===== config.mk =====
export PLATFORM = asap7
export DESIGN_NAME = uart_tx_feeder
export DESIGN_NICKNAME = d
export VERILOG_FILES = /design/src/rtl/uart_pkg.sv /design/src/rtl/uart_fifo.sv /design/src/rtl/uart_tx_feeder.sv
export SDC_FILE = /design/constraint.sdc
export NUM_CORES = 1
export LEC_CHECK = 0
export ABC_AREA = 1
export BUFFER_PORTS_ARGS = -buffer_cell BUFx2_ASAP7_75t_R
export CAP_MARGIN = 25
export CORE_MARGIN = 1.5
export CORE_UTILIZATION = 55
export CORNER = BC
export CTS_CLUSTER_SIZE = 12
export DETAILED_ROUTE_END_ITERATION = 10
export GPL_ROUTABILITY_DRIVEN = 0
export PLACE_DENSITY = 0.72
export REMOVE_ABC_BUFFERS = 1
export SKIP_CTS_REPAIR_TIMING = 1
export SYNTH_ARGS = -nofsm -noshare
export SYNTH_HDL_FRONTEND = slang
export SYNTH_SLANG_ARGS = --single-unit

===== constraint.sdc =====
# times in ps, capacitances in fF
create_clock -name clk -period 609 [get_ports clk]
set_input_delay 121.8 -clock clk [delete_from_list [all_inputs] [get_ports clk]]
set_output_delay 121.8 -clock clk [all_outputs]
set_load 5 [all_outputs]

===== src/rtl/uart_pkg.sv =====
// Shared UART definitions: default byte width and feeder FSM encoding.
package uart_pkg;

  localparam int UART_NB_DATA = 8;

  localparam logic [1:0] S_FEED_IDLE  = 2'd0;
  localparam logic [1:0] S_FEED_START = 2'd1;
  localparam logic [1:0] S_FEED_WAIT  = 2'd2;

  typedef enum logic [1:0] {
    FEED_IDLE  = S_FEED_IDLE,
    FEED_START = S_FEED_START,
    FEED_WAIT  = S_FEED_WAIT
  } feed_state_e;

endpackage


===== src/rtl/uart_fifo.sv =====
// Single-clock synchronous FIFO; read data is the current head, combinational.
// Push while full and pop while empty are ignored, so the count can never wrap.
module uart_fifo
  import uart_pkg::*;
#(
  parameter int NB_DATA    = UART_NB_DATA,
  parameter int FIFO_DEPTH = 16,
  parameter int NB_ADDR    = $clog2(FIFO_DEPTH)  // derived; do not override
) (
  input  logic               clk,
  input  logic               rst_n,
  input  logic               push,
  input  logic               pop,
  input  logic [NB_DATA-1:0] wr_data,
  output logic [NB_DATA-1:0] rd_data,
  output logic [NB_ADDR:0]   count,
  output logic               empty,
  output logic               full
);

  localparam logic [NB_ADDR:0] DEPTH_C = (NB_ADDR + 1)'(FIFO_DEPTH);
  localparam logic [NB_ADDR:0] ONE_C   = (NB_ADDR + 1)'(1);
  localparam logic [NB_ADDR-1:0] PTR_ONE_C = NB_ADDR'(1);

  logic [NB_DATA-1:0] mem_r [FIFO_DEPTH];
  logic [NB_ADDR-1:0] wr_ptr_r;
  logic [NB_ADDR-1:0] rd_ptr_r;
  logic [NB_ADDR:0]   count_r;
  logic               push_ok_s;
  logic               pop_ok_s;

  assign empty     = (count_r == {(NB_ADDR + 1){1'b0}});
  assign full      = (count_r == DEPTH_C);
  assign push_ok_s = push && !full;
  assign pop_ok_s  = pop && !empty;
  assign rd_data   = mem_r[rd_ptr_r];
  assign count     = count_r;

  // Storage array: cleared on reset so a discarded transfer leaves no stale bytes.
  always_ff @(posedge clk or negedge rst_n) begin
    if (!rst_n) begin
      for (int i = 0; i < FIFO_DEPTH; i++) begin
        mem_r[i] <= {NB_DATA{1'b0}};
      end
    end else if (push_ok_s) begin
      mem_r[wr_ptr_r] <= wr_data;
    end
  end

  // Pointers wrap naturally (power-of-two depth); count tracks push/pop balance.
  always_ff @(posedge clk or negedge rst_n) begin
    if (!rst_n) begin
      wr_ptr_r <= {NB_ADDR{1'b0}};
      rd_ptr_r <= {NB_ADDR{1'b0}};
      count_r  <= {(NB_ADDR + 1){1'b0}};
    end else begin
      if (push_ok_s) wr_ptr_r <= wr_ptr_r + PTR_ONE_C;
      if (pop_ok_s)  rd_ptr_r <= rd_ptr_r + PTR_ONE_C;
      case ({push_ok_s, pop_ok_s})
        2'b10:   count_r <= count_r + ONE_C;
        2'b01:   count_r <= count_r - ONE_C;
        default: count_r <= count_r;
      endcase
    end
  end

endmodule


===== src/rtl/uart_tx_feeder.sv =====
// Buffers producer bytes and hands them to the UART transmitter one at a time
// through the new_data / tx_done handshake, with sticky overflow/timeout flags.
module uart_tx_feeder
  import uart_pkg::*;
#(
  parameter int NB_DATA       = UART_NB_DATA,
  parameter int FIFO_DEPTH    = 16,
  parameter int NB_ADDR       = $clog2(FIFO_DEPTH),  // derived; do not override
  parameter int START_TIMEOUT = 4096
) (
  input  logic               clk,
  input  logic               i_rst_n,
  input  logic [NB_DATA-1:0] i_wr_data,
  input  logic               i_wr_valid,
  output logic               o_wr_ready,
  output logic [NB_DATA-1:0] o_tx_data,
  output logic               o_tx_new_data,
  input  logic               i_tx_done,
  output logic [NB_ADDR:0]   o_count,
  output logic               o_empty,
  output logic               o_full,
  output logic               o_overflow,
  output logic               o_timeout,
  input  logic               i_clr_flags,
  output logic               o_busy
);

  localparam int NB_TMO = $clog2(START_TIMEOUT) + 1;
  localparam logic [NB_TMO-1:0] TMO_LAST_C = NB_TMO'(START_TIMEOUT - 1);
  localparam logic [NB_TMO-1:0] TMO_ONE_C  = NB_TMO'(1);

  feed_state_e        state_r, state_nx_s;
  logic [NB_DATA-1:0] tx_data_r, tx_data_nx_s;
  logic               new_data_r, new_data_nx_s;
  logic [NB_TMO-1:0]  tmo_cnt_r, tmo_cnt_nx_s;
  logic               overflow_r, overflow_nx_s;
  logic               timeout_r, timeout_nx_s;
  logic               timeout_evt_s;
  logic               push_s;
  logic               pop_s;
  logic               fifo_full_s;
  logic               fifo_empty_s;
  logic [NB_DATA-1:0] fifo_head_s;

  // Ready depends only on the registered full flag, so a same-cycle pop never
  // makes room for a write.
  assign o_wr_ready    = !fifo_full_s;
  assign push_s        = i_wr_valid && !fifo_full_s;
  assign o_empty       = fifo_empty_s;
  assign o_full        = fifo_full_s;
  assign o_busy        = (state_r != FEED_IDLE) || !fifo_empty_s;
  assign o_tx_data     = tx_data_r;
  assign o_tx_new_data = new_data_r;
  assign o_overflow    = overflow_r;
  assign o_timeout     = timeout_r;

  uart_fifo #(
    .NB_DATA    (NB_DATA),
    .FIFO_DEPTH (FIFO_DEPTH)
  ) u_fifo (
    .clk     (clk),
    .rst_n   (i_rst_n),
    .push    (push_s),
    .pop     (pop_s),
    .wr_data (i_wr_data),
    .rd_data (fifo_head_s),
    .count   (o_count),
    .empty   (fifo_empty_s),
    .full    (fifo_full_s)
  );

  // Next-state, handshake, timeout counter and flag update logic.
  always_comb begin
    state_nx_s    = state_r;
    tx_data_nx_s  = tx_data_r;
    new_data_nx_s = new_data_r;
    tmo_cnt_nx_s  = tmo_cnt_r;
    timeout_evt_s = 1'b0;
    pop_s         = 1'b0;
    case (state_r)
      FEED_IDLE: begin
        if (!fifo_empty_s && i_tx_done) begin
          pop_s         = 1'b1;
          tx_data_nx_s  = fifo_head_s;
          new_data_nx_s = 1'b1;
          tmo_cnt_nx_s  = {NB_TMO{1'b0}};
          state_nx_s    = FEED_START;
        end else begin
          new_data_nx_s = 1'b0;
        end
      end
      FEED_START: begin
        if (!i_tx_done) begin
          new_data_nx_s = 1'b0;
          state_nx_s    = FEED_WAIT;
        end else if (tmo_cnt_r == TMO_LAST_C) begin
          // Transmitter never picked the byte up: abandon it.
          new_data_nx_s = 1'b0;
          timeout_evt_s = 1'b1;
          state_nx_s    = FEED_IDLE;
        end else begin
          tmo_cnt_nx_s  = tmo_cnt_r + TMO_ONE_C;
        end
      end
      FEED_WAIT: begin
        if (i_tx_done) begin
          state_nx_s = FEED_IDLE;
        end else begin
          state_nx_s = FEED_WAIT;
        end
      end
      default: begin
        new_data_nx_s = 1'b0;
        state_nx_s    = FEED_IDLE;
      end
    endcase

    // Set events take priority over a simultaneous clear.
    if (i_wr_valid && fifo_full_s) begin
      overflow_nx_s = 1'b1;
    end else if (i_clr_flags) begin
      overflow_nx_s = 1'b0;
    end else begin
      overflow_nx_s = overflow_r;
    end

    if (timeout_evt_s) begin
      timeout_nx_s = 1'b1;
    end else if (i_clr_flags) begin
      timeout_nx_s = 1'b0;
    end else begin
      timeout_nx_s = timeout_r;
    end
  end

  // State, output and flag registers; reset drops new_data at once.
  always_ff @(posedge clk or negedge i_rst_n) begin
    if (!i_rst_n) begin
      state_r    <= FEED_IDLE;
      tx_data_r  <= {NB_DATA{1'b0}};
      new_data_r <= 1'b0;
      tmo_cnt_r  <= {NB_TMO{1'b0}};
      overflow_r <= 1'b0;
      timeout_r  <= 1'b0;
    end else begin
      state_r    <= state_nx_s;
      tx_data_r  <= tx_data_nx_s;
      new_data_r <= new_data_nx_s;
      tmo_cnt_r  <= tmo_cnt_nx_s;
      overflow_r <= overflow_nx_s;
      timeout_r  <= timeout_nx_s;
    end
  end

endmodule


# Word-level counts from Yosys, hierarchy flattened

Cells that the tools add are included.

Flip-flop bits (word level): 167
Output and inout port bits: 20
Word-level logic and storage cells: 93

$add $sub $neg: 5
Magnitude comparators: 3
Eq/ne operators: 10
Muxes and demuxes: 27
Bitwise logic cells: 3
Reductions and logical operators: 20

Operators by type and width:

| kind                    | number |
|---|---|
| $bwmux W128             | 1 |
| $mux W13                | 3 |
| $bmux W8 S4             | 1 |
| $demux W8 S4            | 1 |
| $pmux W13 S2            | 1 |
| $mux W8                 | 3 |
| $add A13 B1 Y13 const B | 1 |
| $eq A13 B12 Y1 const B  | 1 |
| $ge A5 B5 Y1 const B    | 2 |
| $mux W1                 | 10 |
| $not A4 Y5              | 2 |
| $pmux W5 S2             | 1 |
| $reduce_bool A2 Y1      | 5 |
| $add A4 B1 Y4 const B   | 2 |
| $mux W2                 | 4 |
| $logic_and A1 B1 Y1     | 6 |
| $ne A2 B2 Y1 const B    | 3 |
| $pmux W2 S3             | 1 |
| $reduce_and A2 Y1       | 3 |
| $add A5 B1 Y5 const B   | 1 |
| $eq A5 B5 Y1 const B    | 1 |
| $logic_not A5 Y1        | 1 |
| $lt A5 B1 Y1 const B    | 1 |
| $sub A5 B1 Y5 const B   | 1 |
| other kinds (9)         | 12 |

# Depth between registers and ports, before layout

Gate-level depths: netlist of the first run.

Depth after elaboration: 8
Depth in mapped cells: 14
Depth with buffers taken out: 13

# Modules after synthesis

Synthesis of the first run repeated with hierarchy kept, for this count alone.

Cells, all modules: 1205
Area, all modules: 165.527 µm²

By module, submodules not included:

| module         | instances | cells each | area each (µm²) | seq. area each (µm²) |
|---|---|---|---|---|
| uart_fifo      | 1         | 1029       | 142.242         | 53.450 |
| uart_tx_feeder | 1         | 176        | 23.284          | 9.856 |

# Worst setup path before layout of the first run

No wires, ideal clock.

Kind: input port to flip-flop
From: input port i_wr_valid
To: register u_fifo.count_r[3] (netlist: u_fifo.count[3])
Setup time: 15.5 ps
Arrival: 309.9 ps
Required time: 593.5 ps
Path slack: 283.6 ps
Cell stages on the path: 12
Cells stage by stage: INVx1 > AO21x2 > INVx4 > NOR2x2 > FAx1 > INVx1 > FAx1 > XOR2x2 > INVx1 > AND3x1 > AOI21x1 > OAI21x1

Longest elaborated chain between the ends: 4
Elaborated cells on any way between the ends: 6
Classes of those cells: eq/ne (2); mux (1); reduce/logical (3)

Ends and longest elaborated chain:

| element                                                  | line                 | RTL |
|---|---|---|
| start: declaration                                       | uart_tx_feeder.sv:14 | `input logic i_wr_valid,` |
| $logic_and A1 B1 Y1 *                                    | uart_tx_feeder.sv:48 | `assign push_s = i_wr_valid && !fifo_full_s;` |
| $logic_and A1 B1 Y1 *                                    | uart_fifo.sv:34      | `assign push_ok_s = push && !full;` |
| $eq A2 B1 Y1 / $eq A2 B2 Y1 (equally long branches)      | uart_fifo.sv:59      | `case ({push_ok_s, pop_ok_s})` |
| $pmux W5 S2 / $reduce_bool A2 Y1 (equally long branches) | n/a                  |  |
| end signal: assignment                                   | uart_fifo.sv:60      | `2'b10: count_r <= count_r + ONE_C;` |
| end signal: assignment                                   | uart_fifo.sv:61      | `2'b01: count_r <= count_r - ONE_C;` |
| end signal: assignment                                   | uart_fifo.sv:62      | `default: count_r <= count_r;` |
| end: declaration                                         | uart_fifo.sv:28      | `logic [NB_ADDR:0] count_r;` |

Mark *: on every way between the ends. The rest lies on a longest branch, timed or not.
A chain may end at the register's enable or synchronous reset.

# Worst setup path after layout of the first run

From: register u_fifo.count_r[3] (netlist: u_fifo.count[3])
To: register u_fifo.count_r[3] (netlist: u_fifo.count[3])

Longest elaborated chain between the ends: 8
Elaborated cells on any way between the ends: 16
Classes of those cells: add/sub (2); eq/ne (3); mux (3); reduce/logical (8)

Ends and longest elaborated chain:

| element                                                  | line                                  | RTL |
|---|---|---|
| start signal: assignment                                 | uart_fifo.sv:55                       | `count_r <= {(NB_ADDR + 1){1'b0}};` |
| start signal: assignment                                 | uart_fifo.sv:60                       |  |
| start signal: assignment                                 | uart_fifo.sv:61                       |  |
| $logic_not A5 Y1                                         | uart_fifo.sv:32                       | `assign empty = (count_r == {(NB_ADDR + 1){1'b0}});` |
| $logic_not A1 Y1                                         | uart_fifo.sv:35, uart_tx_feeder.sv:82 |  |
| $logic_and A1 B1 Y1                                      | uart_tx_feeder.sv:82                  | `if (!fifo_empty_s && i_tx_done) begin` |
| $mux W1                                                  | uart_tx_feeder.sv:82                  |  |
| $mux W1                                                  | uart_tx_feeder.sv:80                  | `case (state_r)` |
| $logic_and A1 B1 Y1                                      | uart_fifo.sv:35                       | `assign pop_ok_s = pop && !empty;` |
| $eq A2 B1 Y1 / $eq A2 B2 Y1 (equally long branches)      | uart_fifo.sv:59                       |  |
| $pmux W5 S2 / $reduce_bool A2 Y1 (equally long branches) | n/a                                   |  |

Parallel ways exist; a longest one is shown, timed or not.

==> flow_metrics.py, run 1 <==
metrics = {
    "sta": {
        "period_share": 0.611,
        "fin_tns_setup_ps": 0,
        "hold_viol_final": 0,
        "worst_pin_slew_ps": 228,
        "setup_viol": 0,
        "report.final.slew_viol_count": 0,
        "fin_crit_ps": 372,
        "rsz0062_at_grt": "false",
        "whs_ps": 39.0,
        "slew_headroom": 0.288,
        "fmax_mhz": 2690,
        "setup_slack_ps": 237,
        "fin_skew_ps": 6.25,
    },
    "critical_path": {
        "critPathLaunchType": "register",
        "worst-path-max-fanout": 29,
        "crit_path_end_kind": "register",
        "criticalPathCategory": "register to register",
        "arrival_ps": 424,
        "crit_buf_inv": 2,
        "slowest_stage": "NAND2x2",
        "worstPathRequired_ps": 661,
        "path_cells": "AND2x4 > AND3x2 > NAND2x1 > NAND2x2 > NOR2x2 > FAx1 > INVx1 > FAx1 > XOR2x2 > INVx1 > AND3x1 > AOI21x1 > OAI21x1",
        "r2r_cells": 13,
        "crit_family": "simple AND/OR/NAND/NOR gates",
        "cpPeakStageDelay_ps": 59,
        "path_depth": 13,
    },
    "place": {
        "hpwl_um": 1710,
        "place_area_um2": 144,
        "numPlacedInstances": 1194,
        "numPortBuffers": 32,
        "dpl_worst_slack_ps": 203,
    },
    "flow_run": {
        "drv_cap": 0,
    },
    "cts": {
        "clockBufferDepth": 2,
        "clockRootBuffer": "BUFx4",
        "clk_pin_slew_worst_paths_ps": 14,
        "clk_latency_ps": 65,
        "cts_buffers": 17,
        "cts.sinks": 167,
        "cts_max_level": 4,
        "cts_tree": "done",
    },
    "die": {
        "dieWidth_um": 18.7,
        "ioPinCount": 33,
        "start_util": 0.564,
        "die_h_um": 18.7,
        "rows": 57,
        "die_area_um2": 351,
        "core_um2": 242,
    },
    "logic_synthesis": {
        "ys_seq_area_frac": 0.464,
        "avgSynthCellArea_um2": 0.145,
        "yosys.area_share.simple": 0.128,
        "synth_xor_area_frac": 0.0118,
        "synth_compound_area_frac": 0.319,
        "synth_comb_area_leader": "compound AO/OA/AOI/OAI gates",
        "synth_top_area_frac": 0.464,
        "ys_seq_elements": 167,
        "netlist_area_um2": 136,
        "synth-adder-area-share": 0.00299,
        "ys_types": 33,
        "yosysWarnings": 1,
        "syn_inst": 943,
        "synth_area_leaders": "DFFASRHQNx1, AO21x1, OAI21x1",
        "yosysTopAreaCell": "DFFASRHQNx1",
    },
    "route": {
        "first_pass_iters": 4,
        "dr_total_vias": 9136,
        "wl_per_cell_um": 2.27,
        "drc_errors": 0,
        "postRouteAntennaNets": 0,
        "routed_wl_um": 2770,
        "vias_per_cell": 7.47,
        "drt_iter0_drc": 277,
    },
    "final_layout": {
        "final_nets": 1114,
        "diodes": 0,
        "fin_area_um2": 148,
        "final_common_cell": "AO21x1",
        "utilization": 0.614,
        "final_cell_mix": "AO21x1, DFFASRHQNx1, TIEHIx1",
        "stdcell_count": 1223,
        "area_growth_pct": 8.87,
        "layout-drive-gt1-share": 0.150,
    },
    "global_route": {
        "grt_start_max_net_pins": 73,
        "grt_pass1_vias": 8084,
        "grt_pass1_wl_um": 4340,
        "globalRouteOverflowTotal": 0,
        "grtUsageTotal": 0.0973,
    },
    "pwr": {
        "finalPower_mw": 2.49,
        "power.leakage_nw": 62.7,
        "ir_worst_vdd_uv": 5810,
        "power.density_nw_per_um2": 16800,
    },
    "hold_path": {
        "hold_depth": 1,
        "min_path_type": "register to register",
    },
    "outcome": {
        "status": "finished clean",
    },
}
-- where the power goes --
| part | internal (mW) | switching (mW) | leakage [nW] |
|---|---|---|---|
| clock network | 0.183 | 0.157 | 4.08 |
| logic | 0.561 | 0.728 | 39.1 |
| registers | 0.718 | 0.142 | 19.4 |
| total | 1.46 | 1.03 | 62.7 |
-- routing by layer --
layer | global-route usage | vias to the layer above | wire length [um]
M1 | - | 3294 | -
M2 | 0.246 | 5173 | 1020
M3 | 0.196 | 632 | 1390
M4 | 0.0215 | 35 | 331
M5 | 0.0120 | 2 | 25
M6 | 0 | 0 | 6
M7 | 0 | - | 0
-- cell type report --
| type | instances | area [um^2] |
|---|---|---|
| Multi-Input combinational cell | 615 | 63.0 |
| Clock buffer | 22 | 3.94 |
| Tap cell | 114 | 3.32 |
| Tie cell | 167 | 7.30 |
| Clock inverter | 7 | 0.598 |
| Fill cell | 1301 | 93.4 |
| Inverter | 93 | 4.16 |
| Timing Repair Buffer | 38 | 2.87 |
| Sequential cell | 167 | 63.3 |
-- worst reg2reg max path: stages, from the launching register on --
cell,delay (ps)
DFFASRHQNx1,59
AND2x4,22
AND3x2,22
NAND2x1,14
NAND2x2,60
NOR2x2,38
FAx1,33
INVx1,20
FAx1,23
XOR2x2,27
INVx1,7
AND3x1,20
AOI21x1,9
OAI21x1,7
-- sequential cells by signal, indices dropped and copies added, names as in the netlist --
register,cells
o_overflow,1
u_fifo.rd_ptr_r,4
tmo_cnt_r,13
o_tx_new_data,1
u_fifo.mem_r,128
o_timeout,1
u_fifo.wr_ptr_r,4
o_tx_data,8
u_fifo.count,5
state_r,2
-- final timing paths --
path	from	end	slack, ps
hold reg to reg	o_overflow	o_overflow	39
max in group asynchronous	i_rst_n	u_fifo.mem_r[24]	403
min in group asynchronous	i_rst_n	tmo_cnt_r[4]	67
hold / removal	o_overflow	o_overflow	39
setup / recovery	u_fifo.count[3]	u_fifo.count[3]	237
setup reg to reg	u_fifo.count[3]	u_fifo.count[3]	237
-- synthesized netlist by cell type (all sizes together) --
library cell	instances
AO21	198
DFFASRHQN	167
OAI21	147
INV	93
NAND2	92
BUF	67
AOI21	31
NOR2	31
AND2	26
OA21	24
AND3	21
XOR2	10
OA211	7
OA22	6
NAND3	5
AOI22	4
AO221	3
FA	2
NOR3	2
OAI22	2
OR2	2
OR3	2
TIEHI	1
-- logic make-up (layout without fill, tap and decap cells) --
| logic type | count (synthesis) | after routing |
|---|---|---|
| buffers and inverters | 160 | 160 |
| DFF | 167 | 167 |
| and+or+nand+nor | 181 | 181 |
| adders and majority gates | 2 | 2 |
| other | 1 | 167 |
| AOI/OAI and AO/OA | 422 | 422 |
| xor gates and xnor gates | 10 | 10 |
Note: power is estimated with default switching activity, not from simulation.
==> run 2: changes to the inputs <==
Settings changed: PLACE_DENSITY 0.72 to 0.75.
Clock period 609 ps to 300 ps, I/O delays scaled along.
==> run 2 against run 1 <==
Against the previous run: total power increased by 110%; sequential share of layout area decreased by 1.1 points; hold slack got worse by 30 ps; flip-flop and latch count unchanged; critical path type unchanged.
==> flow_metrics.py, run 2 (synthesis gave the netlist of run 1 again) <==
metrics = {
    "final_layout": {
        "utilization": 0.630,
        "final_nets": 1143,
        "final_cell_mix": "AO21x1, DFFASRHQNx1, TIEHIx1",
        "final_common_cell": "AO21x1",
        "fin_area_um2": 152,
        "seqCellArea_um2": 63.3,
        "layout-drive-gt1-share": 0.174,
        "regMostFlops": "u_fifo.mem_r",
        "multi_input_area_um2": 63.0,
        "stdcell_count": 1255,
        "largest_reg_flops": 128,
        "nFillCells": 1263,
        "diodes": 0,
        "area_growth_pct": 11.7,
    },
    "cts": {
        "cts_tree": "done",
        "cts.sinks": 167,
        "cts_buffers": 17,
        "cts_max_level": 4,
        "clk_pin_slew_worst_paths_ps": 13,
        "clockRootBuffer": "BUFx4",
        "clockBufferDepth": 2,
        "clk_latency_ps": 69,
    },
    "sta": {
        "fmax_mhz": 3490,
        "setup_slack_ps": 13.6,
        "period_share": 0.955,
        "slew_headroom": 0.441,
        "fin_crit_ps": 286,
        "hold_viol_final": 0,
        "fin_skew_ps": 9.75,
        "whs_ps": 8.82,
        "setup_viol": 0,
        "rsz0062_at_grt": "false",
        "worst_pin_slew_ps": 179,
        "fin_tns_setup_ps": 0,
        "report.final.slew_viol_count": 0,
    },
    "critical_path": {
        "crit_family": "simple AND/OR/NAND/NOR gates",
        "crit_buf_inv": 2,
        "r2r_setup_slack_ps": 14,
        "path_cells": "AND2x4 > AND3x2 > NAND2x1 > NAND2x2 > NOR2x2 > FAx1 > INVx1 > FAx1 > XOR2x2 > INVx1 > AND3x1 > AOI21x1 > OAI21x1",
        "arrival_ps": 334,
        "slowest_stage": "DFFASRHQNx1",
        "crit_path_end_kind": "register",
        "criticalPathCategory": "register to register",
        "worst-path-max-fanout": 4,
        "cpPeakStageDelay_ps": 51,
        "critPathLaunchType": "register",
        "worstPathRequired_ps": 348,
    },
    "pwr": {
        "switchingPower_mw": 2.13,
        "clock_power_share": 0.151,
        "pwr-share-comb": 0.517,
        "switching_share": 0.410,
        "power.leakage_nw": 66.5,
        "power.density_nw_per_um2": 34100,
        "seq_power_share": 0.332,
        "ir_worst_vdd_uv": 11300,
        "p_int_mw": 3.07,
        "finalPower_mw": 5.20,
    },
    "die": {
        "core_um2": 242,
        "start_util": 0.564,
        "die_h_um": 18.7,
        "die_area_um2": 351,
        "ioPinCount": 33,
        "rows": 57,
        "dieWidth_um": 18.7,
    },
    "route": {
        "routed_wl_um": 2780,
        "first_pass_iters": 4,
        "wl_per_cell_um": 2.22,
        "dr_total_vias": 9274,
        "drt_iter0_drc": 266,
        "postRouteAntennaNets": 0,
        "drc_errors": 0,
        "vias_per_cell": 7.39,
    },
    "global_route": {
        "grt_start_max_net_pins": 59,
        "grt_pass1_vias": 8426,
        "grt_pass1_wl_um": 4420,
        "grtUsageTotal": 0.0987,
        "globalRouteOverflowTotal": 0,
    },
    "outcome": {
        "status": "finished clean",
    },
    "flow_run": {
        "drv_cap": 0,
    },
    "place": {
        "numPortBuffers": 32,
        "hpwl_um": 1850,
        "place_area_um2": 147,
        "numPlacedInstances": 1222,
        "dpl_worst_slack_ps": 16.7,
    },
    "hold_path": {
        "min_path_type": "input pin to asynchronous set/reset pin",
    },
}
[run 2: final cells by class]
class | instances | area share
flip-flops and latches | 167 | 0.415
multi-input cells | 615 | 0.413
tie cells | 167 | 0.0479
repair buffers | 67 | 0.0377
clock buffers | 22 | 0.0290
inverters | 93 | 0.0273
well taps | 114 | 0.0218
clock inverters | 10 | 0.00765
[run 2: power by group through the flow]
stage / Clock [mW] / Sequential [mW] / Combinational (mW)
2_1_floorplan: 0 / 1.79 / 2.23
3_3_place_gp: 0 / 1.74 / 2.65
3_5_place_dp: 0 / 1.75 / 2.67
4_1_cts: 0.786 / 1.73 / 2.68
5_1_grt: 0.814 / 1.75 / 2.80
6_report: 0.785 / 1.73 / 2.68
[run 2: worst paths after layout]
kind / start / to / cells past startpoint
worst min-delay path: i_rst_n / u_fifo.mem_r[102] / 1
min in group clk: i_wr_valid / o_overflow / 3
max in group asynchronous: i_rst_n / u_fifo.wr_ptr_r[0] / 2
worst max register to register: u_fifo.count[2] / u_fifo.count[3] / 13
worst max-delay path: u_fifo.count[2] / u_fifo.count[3] / 13
worst min register to register: o_timeout / o_timeout / 1
[run 2: per-layer routing]
layer / track usage / up-vias / routed length [um]
M7: 0 / - / 0
M6: 0 / 0 / 0
M5: 0.0170 / 0 / 33
M4: 0.0172 / 35 / 314
M3: 0.205 / 624 / 1440
M2: 0.242 / 5260 / 992
M1: - / 3355 / -
==> run 3: changes to the inputs <==
Settings changed: REMOVE_ABC_BUFFERS 1 to unset.
Clock period 300 ps to 262 ps, I/O delays scaled along.
==> run 3 against run 2 <==
Against the previous run: first-iteration DRC count increased by 6.8%; clock skew is 3.9 ps lower; combinational power grew 18%; sequential share of layout area down 0.99 points; critical path depth unchanged; maximum frequency grew 11%; non-clock buffer count is 26 higher; total power grew 15%; register-to-register slack got worse by 10 ps; via count down 0.29%; critical path type unchanged; critical endpoint unchanged.
==> flow_metrics.py, run 3 (synthesis gave the netlist of run 1 again) <==
metrics = {
    "final_layout": {
        "layout-drive-gt1-share": 0.194,
        "fin_area_um2": 156,
        "multi_input_area_um2": 63.2,
        "final_common_cell": "AO21x1",
        "regMostFlops": "u_fifo.mem_r",
        "area_growth_pct": 14.5,
        "final_cell_mix": "AO21x1, DFFASRHQNx1, TIEHIx1",
        "stdcell_count": 1281,
        "largest_reg_flops": 128,
        "final_nets": 1169,
        "diodes": 0,
        "seqCellArea_um2": 63.3,
        "nFillCells": 1290,
    },
    "sta": {
        "report.final.slew_viol_count": 0,
        "fin_skew_ps": 5.87,
        "rsz0062_at_grt": "true",
        "setup_viol": 0,
        "period_share": 0.988,
        "whs_ps": 3.81,
        "hold_viol_final": 0,
        "slew_headroom": 0.693,
        "fmax_mhz": 3860,
        "worst_pin_slew_ps": 98.1,
        "fin_crit_ps": 259,
    },
    "route": {
        "wl_m4_um": 330,
        "drc_errors": 0,
        "drt-m2-wl_um": 957,
        "dr_total_vias": 9247,
        "vias_per_cell": 7.22,
        "postRouteAntennaNets": 0,
        "highest_layer": "M5",
        "routed_wl_um": 2740,
        "m3WireLength_um": 1420,
        "first_pass_iters": 4,
        "wl_per_cell_um": 2.14,
        "drt_iter0_drc": 284,
    },
    "critical_path": {
        "r2r_end": "u_fifo.count[3]",
        "criticalPathCategory": "register to register",
        "arrival_ps": 311,
        "slowest_stage": "DFFASRHQNx1",
        "worstPathRequired_ps": 314,
        "r2r_cells": 13,
        "crit_buf_inv": 3,
        "path_cells": "AND2x4 > AND3x4 > AO21x2 > INVx4 > NOR2x2 > FAx1 > INVx1 > FAx1 > XOR2x2 > INVx1 > AND3x1 > AOI21x1 > OAI21x1",
        "path_depth": 13,
        "timing.rr.start": "u_fifo.count[3]",
        "critPathLaunchType": "register",
        "setup.worst_path.start": "u_fifo.count[3]",
        "cpPeakStageDelay_ps": 46,
        "crit_end": "u_fifo.count[3]",
        "crit_family": "simple AND/OR/NAND/NOR gates",
        "crit_path_end_kind": "register",
        "worst-path-max-fanout": 3,
        "r2r_setup_slack_ps": 3,
    },
    "cts": {
        "clockRootBuffer": "BUFx4",
        "cts_max_level": 4,
        "cts_buffers": 17,
        "clockBufferDepth": 2,
        "cts_tree": "done",
        "clk_pin_slew_worst_paths_ps": 15,
        "cts.sinks": 167,
        "clk_latency_ps": 65,
    },
    "place": {
        "place_area_um2": 149,
        "numPlacedInstances": 1243,
        "numPortBuffers": 32,
        "hpwl_um": 1890,
    },
    "global_route": {
        "grtUsageTotal": 0.0964,
        "grt_pass1_vias": 8432,
        "grt_pass1_wl_um": 4370,
        "globalRouteOverflowTotal": 0,
        "grt_start_max_net_pins": 59,
    },
    "die": {
        "start_util": 0.564,
        "core_um2": 242,
        "die_area_um2": 351,
        "ioPinCount": 33,
        "die_h_um": 18.7,
        "rows": 57,
        "dieWidth_um": 18.7,
    },
    "hold_path": {
        "min_path_type": "input pin to register",
    },
    "pwr": {
        "power.density_nw_per_um2": 38300,
        "ir_worst_vdd_uv": 15000,
        "power.leakage_nw": 68.4,
    },
    "outcome": {
        "status": "finished clean",
    },
    "flow_run": {
        "drv_cap": 0,
    },
}
==> run 3: cell count changes in the layout (fill, tap and decap cells not counted), sizes merged <==
cell     previous run  this run
BUF                89       111
CKINVDC             1         8
INV               102        99
==> run 3: cell type report <==
type,instances,share of cell area
tie,167,0.0468
multi-input combinational,615,0.405
inverter,93,0.0266
tap,114,0.0213
clock inverter,14,0.0205
timing repair buffer,93,0.0528
clock buffer,18,0.0220
sequential,167,0.405
==> run 3: worst reg2reg max path, delay by kind of cell (launching register included) <==
family                   cells  stage delay (ps)
AO/OA/AOI/OAI                3               38
flip-flops                   1               46
buffers and inverters        3               30
adder cells (fa/ha/maj)      2               41
XOR/XNOR                     1               25
AND/OR/NAND/NOR              4               67
==> run 3: stage by stage <==
step,setup slack [ps],power [mW],utilization,setup TNS [ps]
final,3.19,5.97,0.646,0
after global routing,-5.99,6.17,0.646,-12.9
after CTS,-0.716,5.95,0.643,-0.716
after detailed placement,0.515,5.11,0.616,0
after global placement,4.33,5.08,0.616,0
after floorplan,-34.5,4.71,-,-42.7
==> run 3: where the power goes <==
part	switching (mW)	internal, mW	total, mW
registers	0.298	1.67	1.96
clock network	0.438	0.412	0.851
logic	1.75	1.40	3.16
total	2.49	3.48	5.97
==> run 3: worst min path at each step <==
stage / endpoint / start / depth (start not counted) / slack (ps)
5_1_grt: o_timeout / i_tx_done / 3 / 2
6_report: o_timeout / i_tx_done / 3 / 4
3_5_place_dp: o_overflow / o_overflow / 1 / 40
2_1_floorplan: o_overflow / i_rst_n / 0 / 35
4_1_cts: o_timeout / i_clr_flags / 2 / -6
3_3_place_gp: o_timeout / o_timeout / 1 / 39
==> run 3: metal layers <==
layer  vias up  GRT usage
M2        5227      0.232
M6           0          0
M3         575      0.201
M5           0     0.0162
M7           -          0
M4          38     0.0211
M1        3407          -
